## src/rtl/cpu_pkg.sv

```systemverilog
// Shared widths, state encoding and constants for the CPU memory-side stage.
package cpu_pkg;

  localparam int unsigned ADDR_W_DEF = 13;
  localparam int unsigned DATA_W_DEF = 8;

  typedef enum logic [1:0] {
    IDLE = 2'd0,
    REQ  = 2'd1,
    DONE = 2'd2,
    ERR  = 2'd3
  } biu_state_t;

  // Read data returned when a read is aborted by timeout.
  localparam logic [DATA_W_DEF-1:0] BUS_ERR_DATA = '1;

endpackage

```

## src/rtl/biu_timeout_ctr.sv

```systemverilog
// Counts REQ cycles without acknowledge; flags the cycle that completes the budget.
module biu_timeout_ctr #(
  parameter int unsigned TIMEOUT = 15
) (
  input  logic clk,
  input  logic rst_n,
  input  logic clear,
  input  logic inc,
  output logic expired_c
);

  localparam int unsigned CNT_W = $clog2(TIMEOUT + 1);

  logic [CNT_W-1:0] count;

  always_ff @(posedge clk or negedge rst_n) begin
    if (!rst_n) begin
      count <= '0;
    end else if (clear) begin
      count <= '0;
    end else if (inc) begin
      count <= count + CNT_W'(1);
    end
  end

  // High in the TIMEOUT-th consecutive unacknowledged cycle.
  assign expired_c = inc & (count == CNT_W'(TIMEOUT - 1));

endmodule

```

## src/rtl/bus_interface_unit.sv

```systemverilog
// Turns control-FSM rd/wr strobes into req/ack memory transactions and stalls the CPU
// via cpu_en until each transaction completes or aborts.
module bus_interface_unit
  import cpu_pkg::*;
#(
  parameter int unsigned ADDR_W  = ADDR_W_DEF,
  parameter int unsigned DATA_W  = DATA_W_DEF,
  parameter int unsigned TIMEOUT = 15
) (
  input  logic              clk,
  input  logic              rst_n,
  input  logic              rd,
  input  logic              wr,
  input  logic              fetch,
  input  logic              datacontrol_en,
  input  logic [ADDR_W-1:0] pc_addr,
  input  logic [ADDR_W-1:0] ir_addr,
  input  logic [DATA_W-1:0] acc_data,
  output logic              mem_req,
  output logic              mem_we,
  output logic [ADDR_W-1:0] mem_addr,
  output logic [DATA_W-1:0] mem_wdata,
  input  logic              mem_ack,
  input  logic [DATA_W-1:0] mem_rdata,
  output logic [DATA_W-1:0] rdata,
  output logic              rdata_valid,
  output logic              cpu_en,
  output logic              bus_err
);

  biu_state_t        state;
  logic              rd_q, wr_q;
  logic              pend, pend_we;
  logic [ADDR_W-1:0] pend_addr;
  logic [DATA_W-1:0] pend_wdata;

  logic              rd_rise_c, wr_rise_c, start_c, illegal_c, legal_c;
  logic [ADDR_W-1:0] addr_sel_c;
  logic              ctr_clear_c, ctr_inc_c, expired_c;

  assign rd_rise_c  = rd & ~rd_q;
  assign wr_rise_c  = wr & ~wr_q;
  assign start_c    = rd_rise_c | wr_rise_c;
  // Simultaneous edges, or a write without the accumulator on the bus, are rejected.
  assign illegal_c  = (rd_rise_c & wr_rise_c) | (wr_rise_c & ~datacontrol_en);
  assign legal_c    = start_c & ~illegal_c;
  assign addr_sel_c = fetch ? pc_addr : ir_addr;

  assign ctr_clear_c = (state != REQ);
  assign ctr_inc_c   = (state == REQ) & ~mem_ack;

  biu_timeout_ctr #(.TIMEOUT(TIMEOUT)) u_timeout (
    .clk       (clk),
    .rst_n     (rst_n),
    .clear     (ctr_clear_c),
    .inc       (ctr_inc_c),
    .expired_c (expired_c)
  );

  always_ff @(posedge clk or negedge rst_n) begin
    if (!rst_n) begin
      state       <= IDLE;
      rd_q        <= 1'b0;
      wr_q        <= 1'b0;
      pend        <= 1'b0;
      pend_we     <= 1'b0;
      pend_addr   <= '0;
      pend_wdata  <= '0;
      mem_req     <= 1'b0;
      mem_we      <= 1'b0;
      mem_addr    <= '0;
      mem_wdata   <= '0;
      rdata       <= '0;
      rdata_valid <= 1'b0;
      cpu_en      <= 1'b1;
      bus_err     <= 1'b0;
    end else begin
      rd_q        <= rd;
      wr_q        <= wr;
      rdata_valid <= 1'b0;
      bus_err     <= illegal_c;
      case (state)
        IDLE: begin
          // A parked request launches first; a fresh edge in the same cycle re-parks.
          if (pend | legal_c) begin
            state     <= REQ;
            mem_req   <= 1'b1;
            cpu_en    <= 1'b0;
            mem_we    <= pend ? pend_we    : wr_rise_c;
            mem_addr  <= pend ? pend_addr  : addr_sel_c;
            mem_wdata <= pend ? pend_wdata : acc_data;
            pend      <= pend & legal_c;
            if (pend & legal_c) begin
              pend_we    <= wr_rise_c;
              pend_addr  <= addr_sel_c;
              pend_wdata <= acc_data;
            end
          end
        end
        REQ: begin
          if (start_c) bus_err <= 1'b1;
          if (mem_ack) begin
            state   <= DONE;
            mem_req <= 1'b0;
            if (!mem_we) begin
              rdata       <= mem_rdata;
              rdata_valid <= 1'b1;
            end
          end else if (expired_c) begin
            state   <= ERR;
            mem_req <= 1'b0;
            bus_err <= 1'b1;
            if (!mem_we) begin
              rdata       <= {DATA_W{1'b1}};
              rdata_valid <= 1'b1;
            end
          end
        end
        DONE, ERR: begin
          state  <= IDLE;
          cpu_en <= 1'b1;
          if (legal_c) begin
            pend       <= 1'b1;
            pend_we    <= wr_rise_c;
            pend_addr  <= addr_sel_c;
            pend_wdata <= acc_data;
          end
        end
        default: state <= IDLE;
      endcase
    end
  end

endmodule
```

## config.mk

```make
export PLATFORM = asap7
export DESIGN_NAME = bus_interface_unit
export DESIGN_NICKNAME = d
export VERILOG_FILES = /design/src/rtl/cpu_pkg.sv /design/src/rtl/biu_timeout_ctr.sv /design/src/rtl/bus_interface_unit.sv
export SDC_FILE = /design/constraint.sdc
export NUM_CORES = 1
export LEC_CHECK = 0
export CAP_MARGIN = 20
export CORE_MARGIN = 1
export CORE_UTILIZATION = 56
export CORNER = WC
export DETAILED_ROUTE_END_ITERATION = 8
export DONT_BUFFER_PORTS = 1
export GPL_ROUTABILITY_DRIVEN = 0
export PLACE_DENSITY = 0.8
export SLEW_MARGIN = 20
export SYNTH_ARGS = -nofsm -noshare
export SYNTH_HDL_FRONTEND = slang
export SYNTH_SLANG_ARGS = --single-unit
```

## constraint.sdc

```tcl
# times in ps, capacitances in fF
create_clock -name clk -period 1158 [get_ports clk]
set_clock_uncertainty 20 [all_clocks]
set_input_delay 57.9 -clock clk [delete_from_list [all_inputs] [get_ports clk]]
set_output_delay 57.9 -clock clk [all_outputs]
set_load 0.5 [all_outputs]
```

==> results of run 1 <==
logic make-up after synthesis:
| kind of cell | share of synthesized area |
|---|---|
| other | 0.000860 |
| xor gates and xnor gates | 0.00630 |
| DFF | 0.484 |
| AOI/OAI and AO/OA | 0.277 |
| buffers and inverters | 0.121 |
| and+or+nand+nor | 0.110 |
sequential cells by signal (all words and copies together) (netlist names):
| signal | cells |
|---|---|
| state | 2 |
| wr_q | 1 |
| pend_we | 1 |
| u_timeout.count | 4 |
| mem_addr | 13 |
| mem_wdata | 8 |
| bus_err | 1 |
| mem_we | 1 |
| pend | 1 |
| rd_q | 1 |
| rdata | 8 |
| cpu_en | 1 |
| mem_req | 1 |
| pend_addr | 13 |
| rdata_valid | 1 |
| pend_wdata | 8 |
per-stage QoR:
stage	util	cells
5_1_grt	0.678	559
6_report	0.678	559
3_5_place_dp	0.588	458
3_3_place_gp	0.588	458
4_1_cts	0.672	552
2_1_floorplan	-	421
how the worst max path moves through the flow:
| stage | endpoint | cells past startpoint | start |
|---|---|---|---|
| global placement | pend_addr[0]$_DFFE_PN0P_ | 5 | pend$_DFFE_PN0P_ |
| CTS | pend_addr[4]$_DFFE_PN0P_ | 5 | pend$_DFFE_PN0P_ |
| finish | pend_addr[12]$_DFFE_PN0P_ | 5 | pend$_DFFE_PN0P_ |
| floorplan | pend_addr[10]$_DFFE_PN0P_ | 5 | state[1]$_DFFE_PN0P_ |
| global route | pend_addr[12]$_DFFE_PN0P_ | 5 | pend$_DFFE_PN0P_ |
| detailed placement | pend_addr[1]$_DFFE_PN0P_ | 5 | pend$_DFFE_PN0P_ |
cells in the final DEF, fill, tap and decap left out, types with 6 or more instances in the layout:
cell / n
BUFx2: 95
INVx1: 69
DFFASRHQNx1: 65
TIEHIx1: 65
NAND2x1: 39
OA211x2: 30
AOI21x1: 29
AOI22x1: 17
OA21x2: 15
AO32x1: 13
AO21x1: 11
AND3x1: 8
AND2x2: 6
power breakdown:
part           switching, mW  internal, mW  total [mW]
clock                 0.0187        0.0172      0.0360
sequential            0.0145        0.0805      0.0951
combinational         0.0285        0.0277      0.0565
layout make-up:
cell class              instances  area share
flip-flops and latches         65       0.405
inverters                      70      0.0505
multi-input cells             185       0.329
clock inverters                 3     0.00383
clock buffers                  13      0.0232
tie cells                      65      0.0467
repair buffers                 88       0.109
well taps                      70      0.0335
layer usage:
metal	vias to the layer above	track usage	wire length (um)
M6	0	0	0
M3	274	0.190	500
M4	51	0.0320	123
M7	-	0	0
M1	1367	-	-
M2	1949	0.199	321
M5	0	0.0387	48
worst max-delay path, delay by kind of cell (launching register included):
family / cells / cell delay (ps)
AO/OA/AOI/OAI: 3 / 232
flip-flops: 1 / 107
buffers and inverters: 2 / 167
==> flow_summary.ini, run 1 <==
[run_status]
status = completed

[detailed_routing]
wl_um = 993
vias = 3641
antenna_left = 0
drc = 0
wl_per_cell_um = 1.78
drtIter0Drc = 148
vias_per_cell = 6.51
drtPass1Iterations = 4

[worst_setup_path]
crit_path_top_delay_cell = AO21x1
required_ps = 1200
crit_chain = INVx2, AO21x1, OAI21x1, BUFx2, AOI21x1
slowest_delay_ps = 123
end_kind = register
r2r_slack_ps = 591
reg2reg_to = pend_addr[12]$_DFFE_PN0P_
crit_type = register to register
rr_worst_depth = 5
arrival_ps = 609
startpoint_type = register
cp_max_fo = 23
reg2reg_from = pend$_DFFE_PN0P_

[sta]
max_slew_margin = 0.268
drv_slew = 0
tightestPinTransition_ps = 234
holdWs_ps = 8.47
rsz0062_at_grt = no
finalSetupViolCount = 0
fmax_ghz = 1.76
setup_ws_ps = 591
final_hold_viol_count = 0
fin_crit_ps = 567
tns_ps = 0
fin_crit_sh = 0.490

[hold_path]
hold_depth = 5
holdCritStartpoint = mem_rdata[0]
hold_end = rdata[0]$_DFFE_PN0P_
hold_path.class = primary input to register

[logic_synthesis]
ys_seq_elements = 65
synth.avg_cell_area_um2 = 0.143
async_reset_ff_frac = 1.00
netlist_area_um2 = 50.9
synth_ff_type = DFFASRHQNx1
synth_cell_types = 29
netlist_top_cells_area = DFFASRHQNx1 (48%), OA211x2 (6.9%), NAND2x1 (6.7%)
yosysMostFrequentCell = INVx1
synth_top_area_cell = DFFASRHQNx1
synth_top_cell_area_share = 0.484
synthTopCellsByCount = INVx1 (69), DFFASRHQNx1 (65), NAND2x1 (39)
seq_area_frac_synth = 0.484
synthCells = 357
ys_warn_count = 1

[placed_design]
port_buffers = 0
placed_cell_area_um2 = 52.8
hpwl_um = 644
pre_cts_ws_ps = 598

[cells_and_area]
register_area_um2 = 24.6
fin_area_um2 = 60.9
layout.nets = 533
drive_above_1_share = 0.331
antenna_cells = 0
area_growth_pct = 19.7
nFillCells = 464
multi_input_area_um2 = 20.0

[clock_tree]
clk_path_buf_depth = 2
cts_setup_buffers = 0
ctsHoldBuffers = 78
cts_root_buf = BUFx2
cts_tree = done
h-tree-depth = 3
clk_latency_ps = 96
clkSinkCount = 65
cts_buffers = 9
path_clk_slew_ps = 54

[floorplan]
dieHeight_um = 11.5
rows = 35
die_w_um = 11.5
die_area_um2 = 133
core-area_um2 = 89.8
initial_core_util = 0.567
ioPinCount = 83

[global_routing]
grt_pass1_vias = 3466
grt_pass1_wl_mm = 1.63
grt_max_degree = 66
track_usage = 0.0935
grt_overflow = 0

[power]
max-vdd-ir-drop_v = 0.00105
powerDensity_nw_per_um2 = 3080
p_total_uw = 188
power_leakage_nw = 524

[run]
cap_violations = 0
(Power assumes the default switching activity.)
==> run 2: changes to the inputs <==
PLACE_DENSITY = 0.83   (was 0.8)
clock period = 460 ps   (was 1158 ps; I/O delays follow)
==> run 2 against run 1 <==
Power grew to 2.5 times the previous value. Worst setup slack worse by 580 ps. Largest power group unchanged. Critical path depth is 1 higher. Largest cell class unchanged. Critical path type unchanged. Global-route usage is 0.12 points higher. Sequential share of layout area is 3.5 points lower. Non-clock buffer count is 82 higher. Design area is 9.6% higher. Via count is 10% higher. Sequential power grew to 2.5 times the previous value. Clock-buffer cell count is 3 lower. First-iteration DRC count is 39% lower.
==> flow_summary.ini, run 2 (synthesized netlist as in run 1, its figures left out) <==
[worst_setup_path]
endpoint = pend_addr[12]$_DFFE_PN0P_
startpoint_type = register
end_kind = register
crit_start = state[1]$_DFFE_PN0P_
required_ps = 510
reg2reg_from = state[1]$_DFFE_PN0P_
arrival_ps = 495
cp_max_fo = 10
r2r_slack_ps = 14
rr_worst_depth = 6
crit_type = register to register
reg2reg_to = pend_addr[12]$_DFFE_PN0P_

[detailed_routing]
antenna_left = 0
vias = 4019
vias_per_cell = 6.27
dr_wl_m4_um = 145
drc = 0
wl_m2_um = 329
dr_wl_m3_um = 576
wl_per_cell_um = 1.71
drtIter0Drc = 90
drtPass1Iterations = 4
wl_mm = 1.10

[sta]
holdWs_ps = 4.39
fin_crit_sh = 0.969
setup_ws_ps = 14.3
max_slew_margin = 0.458
final_hold_viol_count = 0
fmax_ghz = 2.24
drv_slew = 0
finalSetupViolCount = 0
tns_ps = 0
tightestPinTransition_ps = 173
fin_crit_ps = 446
rsz0062_at_grt = no

[power]
max-vdd-ir-drop_v = 0.00258
powerDensity_nw_per_um2 = 7140
p_total_uw = 477
power_leakage_nw = 611

[run]
cap_violations = 0

[run_status]
status = completed

[cells_and_area]
layout_common_cells = BUFx2 (172), INVx1 (69), DFFASRHQNx1 (65), TIEHIx1 (65), NAND2x1 (39)
largestRegisters = mem_addr x13, pend_addr x13
layout_commonest_cell = BUFx2
antenna_cells = 0
area_growth_pct = 31.1
fin_area_um2 = 66.7
drive_above_1_share = 0.427
layout.nets = 615

[clock_tree]
path_clk_slew_ps = 55
cts_root_buf = BUFx2
clk_latency_ps = 96
cts_buffers = 9
clk_path_buf_depth = 2
cts_tree = done
h-tree-depth = 3
clkSinkCount = 65

[global_routing]
grt_pass1_vias = 3676
grt_pass1_wl_mm = 1.66
grt_max_degree = 66
track_usage = 0.0947
grt_overflow = 0

[hold_path]
hold_path.class = primary input to register

[placed_design]
pre_cts_ws_ps = 34.6
hpwl_um = 670
placed_cell_area_um2 = 53.6
port_buffers = 0

[floorplan]
core-area_um2 = 89.8
ioPinCount = 83
rows = 35
die_area_um2 = 133
initial_core_util = 0.567
die_w_um = 11.5
dieHeight_um = 11.5
==> run 2: cell types whose count changed in the layout (fill, tap and decap cells not counted) <==
| cell | before | now |
|---|---|---|
| BUFx2 | 95 | 172 |
| BUFx10 | 2 | 1 |
| INVx3 | 2 | 3 |
| INVx5 | 0 | 1 |
| BUFx3 | 0 | 4 |
| BUFx6f | 0 | 1 |
| BUFx8 | 4 | 2 |
| INVx4 | 1 | 2 |
==> run 2: final cells by class <==
cell class / count / area [um^2]
clock buffers: 10 / 0.860
flip-flops and latches: 65 / 24.6
tie cells: 65 / 2.84
fillers: 411 / 23.1
clock inverters: 6 / 0.496
multi-input cells: 185 / 20.0
repair buffers: 170 / 12.7
well taps: 70 / 2.04
inverters: 70 / 3.08
==> run 2: through the flow <==
step / std cells / util
floorplan: 421 / -
global placement: 467 / 0.597
detailed placement: 467 / 0.597
CTS: 584 / 0.696
global route: 641 / 0.743
finish: 641 / 0.743
==> run 2: metal layers <==
| metal | vias to the layer above | track usage | part of all wire |
|---|---|---|---|
| M2 | 2121 | 0.196 | 0.30 |
| M1 | 1531 | - | - |
| M4 | 52 | 0.0338 | 0.13 |
| M3 | 315 | 0.199 | 0.53 |
| M6 | 0 | 0 | 0 |
| M7 | - | 0 | 0 |
| M5 | 0 | 0.0353 | 0.040 |
==> run 2: what timing repair did <==
item | 4_1_cts | 5_1_grt
endpoints found under the setup margin | 0 | 10
endpoints found under the hold margin | 126 | 35
setup buffers | 0 | 2
hold buffers | 101 | 55
==> run 2: how the worst min path moves through the flow <==
stage                          start                       end  slack (ps)  depth (start not counted)
after floorplan                rst_n        cpu_en$_DFFE_PN1P_         -40                          0
after global placement         rst_n        cpu_en$_DFFE_PN1P_         -29                          0
after detailed placement       rst_n        cpu_en$_DFFE_PN1P_         -28                          0
after CTS                         wr            wr_q$_DFF_PN0_         -99                          1
after global routing      pc_addr[6]  pend_addr[6]$_DFFE_PN0P_           1                          6
final                     pc_addr[6]  pend_addr[6]$_DFFE_PN0P_           4                          6
==> run 2: worst max-delay path, stage by stage (launching register included) <==
cell         delay, ps
DFFASRHQNx1        128
INVx1               36
AO21x1              69
BUFx2               57
OA211x2             60
AOI21x1             20
BUFx2               31
==> run 2: where the power goes <==
group / switching [mW] / total [mW] / leakage, nW / internal (mW)
Sequential: 0.0365 / 0.239 / 158 / 0.203
Combinational: 0.0780 / 0.160 / 433 / 0.0811
Clock: 0.0500 / 0.0778 / 20.5 / 0.0278
==> run 3: changes to the inputs <==
PLACE_DENSITY = 0.78   (was 0.83)
SYNTH_HIERARCHICAL = 1   (was unset)
SYNTH_MINIMUM_KEEP_SIZE = 0   (was unset)
==> run 3 against run 2 <==
Sequential power grew 4%. Critical path type unchanged. Largest power group unchanged. Register-to-register slack worse by 4 ps. Synthesized cell count is 3.1% lower. Non-clock buffer count shrank 18. Flip-flop and latch count did not move. Worst setup slack worse by 4.4 ps. Routed wire length is 9.3% higher. Design area up 2.1%.
==> flow_summary.ini, run 3 <==
[run_status]
status = completed

[clock_tree]
cts_tree = done
clkSinkCount = 65
cts_buffers = 9
clk_latency_ps = 97
cts_root_buf = BUFx2
path_clk_slew_ps = 51
clk_path_buf_depth = 2
cts_setup_buffers = 0
h-tree-depth = 3

[power]
powerDensity_nw_per_um2 = 8220
power_leakage_nw = 647
max-vdd-ir-drop_v = 0.00383

[floorplan]
dieHeight_um = 11.7
die_w_um = 11.7
die_area_um2 = 136
rows = 35
initial_core_util = 0.576
ioPinCount = 83
core-area_um2 = 90.8

[logic_synthesis]
synth_top_cell_area_share = 0.471
netlist_area_um2 = 52.3
yosysMostFrequentCell = DFFASRHQNx1
synth_top_area_cell = DFFASRHQNx1
ys_warn_count = 33
synth_ff_type = DFFASRHQNx1
synthCells = 346
netlist_top_cells_area = DFFASRHQNx1 (47%), AOI21x1 (8.3%), OA211x2 (7.4%)
ys_seq_elements = 65
synth.avg_cell_area_um2 = 0.151
async_reset_ff_frac = 1.00
synthTopCellsByCount = DFFASRHQNx1 (65), INVx1 (60), AOI21x1 (37)
synth_cell_types = 37
seq_area_frac_synth = 0.471

[cells_and_area]
layout_commonest_cell = BUFx2
antenna_cells = 0
utilization = 0.749
largestRegisters = mem_addr x13, pend_addr x13
layout_common_cells = BUFx2 (159), DFFASRHQNx1 (65), TIEHIx1 (65)
layout.nets = 597
drive_above_1_share = 0.472
area_growth_pct = 30.2

[hold_path]
holdCritStartpoint = datacontrol_en
hold_depth = 5
hold_end = bus_err$_DFF_PN0_
hold_path.class = primary input to register

[sta]
fin_crit_sh = 0.979
final_hold_viol_count = 0
finalSetupViolCount = 0
fmax_ghz = 2.22
holdWs_ps = 2.66
tightestPinTransition_ps = 224
rsz0062_at_grt = no
fin_crit_ps = 450
drv_slew = 0
max_slew_margin = 0.301

[worst_setup_path]
arrival_ps = 500
crit_type = register to register
required_ps = 510
reg2reg_from = state[0]$_DFFE_PN0P_
rr_worst_depth = 8
reg2reg_to = rdata[4]$_DFFE_PN0P_
r2r_slack_ps = 10
end_kind = register
cp_max_fo = 9
startpoint_type = register

[placed_design]
hpwl_um = 751
port_buffers = 0

[global_routing]
grt_pass1_wl_mm = 1.82
grt_use_m4 = 0.0322
grtUsagem2 = 0.219
grt_overflow = 0
grt_max_degree = 66
grtUsagem3 = 0.219
grt_pass1_vias = 3870
track_usage = 0.104
gr-max-usage-layer = M3

[detailed_routing]
wl_mm = 1.20
drtPass1Iterations = 4
vias_per_cell = 6.75
wl_per_cell_um = 1.92
antenna_left = 0
vias = 4205
drc = 0
drtIter0Drc = 89

[run]
cap_violations = 0
-- run 3: changes by cell type in the layout (fill, tap and decap cells not counted), sizes merged, moves of 8 or more --
| cell | delta |
|---|---|
| AO22 | +13 |
| INV | -9 |
| BUF | -15 |
| AND2 | +8 |
| OA222 | +10 |
| NAND2 | -34 |
| AO32 | -13 |
| OR4 | +9 |
| AOI22 | -16 |
| NOR3 | +12 |
| AOI21 | +8 |
| AND4 | +12 |
-- run 3: area by class of cell --
| type | instances | area, um^2 |
|---|---|---|
| Sequential cell | 65 | 24.6 |
| Multi-Input combinational cell | 191 | 22.8 |
| Fill cell | 413 | 22.8 |
| Timing Repair Buffer | 152 | 11.3 |
| Inverter | 64 | 2.90 |
| Tie cell | 65 | 2.84 |
| Tap cell | 70 | 2.04 |
| Clock buffer | 13 | 1.28 |
| Clock inverter | 3 | 0.262 |
-- run 3: power breakdown --
part	total (mW)	internal, mW	switching [mW]
Combinational	0.226	0.107	0.118
Sequential	0.248	0.212	0.0360
Clock	0.0859	0.0382	0.0476
-- run 3: timing repair --
action	4_1_cts	5_1_grt
setup endpoints to repair	0	23
hold buffers	102	39
hold endpoints to repair	130	23
-- run 3: logic make-up after synthesis --
| family | Yosys count | synth area share |
|---|---|---|
| buffers and inverters | 88 | 0.0953 |
| xor gates and xnor gates | 1 | 0.00307 |
| AOI/OAI and AO/OA | 114 | 0.267 |
| other | 2 | 0.00167 |
| and+or+nand+nor | 76 | 0.162 |
| DFF | 65 | 0.471 |
-- run 3: worst max path at each step --
stage	startpoint	endpoint	slack (ps)
floorplan	state[0]$_DFFE_PN0P_	rdata[6]$_DFFE_PN0P_	-20
global placement	state[0]$_DFFE_PN0P_	rdata[6]$_DFFE_PN0P_	17
detailed placement	state[0]$_DFFE_PN0P_	rdata[6]$_DFFE_PN0P_	11
CTS	state[1]$_DFFE_PN0P_	pend_addr[3]$_DFFE_PN0P_	5
global route	state[0]$_DFFE_PN0P_	rdata[1]$_DFFE_PN0P_	4
finish	state[0]$_DFFE_PN0P_	rdata[4]$_DFFE_PN0P_	10
-- run 3: critical path: stages, from the launching register on --
cell	delay [ps]
DFFASRHQNx1	114
INVx3	19
AND3x4	45
AND4x2	57
OR2x2	31
AND3x2	54
NAND2x2	24
INVx4	22
OA21x2	36
-- run 3: metal layers --
layer	part of all wire	wire [um]	vias up
M1	-	-	1554
M2	0.31	377	2250
M3	0.52	619	334
M4	0.11	131	67
M5	0.058	69	0
M6	0	0	0
M7	0	0	-
-- run 3: per-stage QoR --
step | instances | power [mW] | setup WS, ps | TNS [ps] | instance area, um^2
CTS | 584 | 0.551 | 4.90 | 0 | 65.1
floorplan | 409 | 0.430 | -20.1 | -142 | 55.2
finish | 623 | 0.559 | 9.88 | 0 | 68.1
detailed placement | 466 | 0.451 | 10.7 | 0 | 56.0
global route | 623 | 0.580 | 4.44 | 0 | 68.1
global placement | 466 | 0.446 | 17.4 | 0 | 56.0
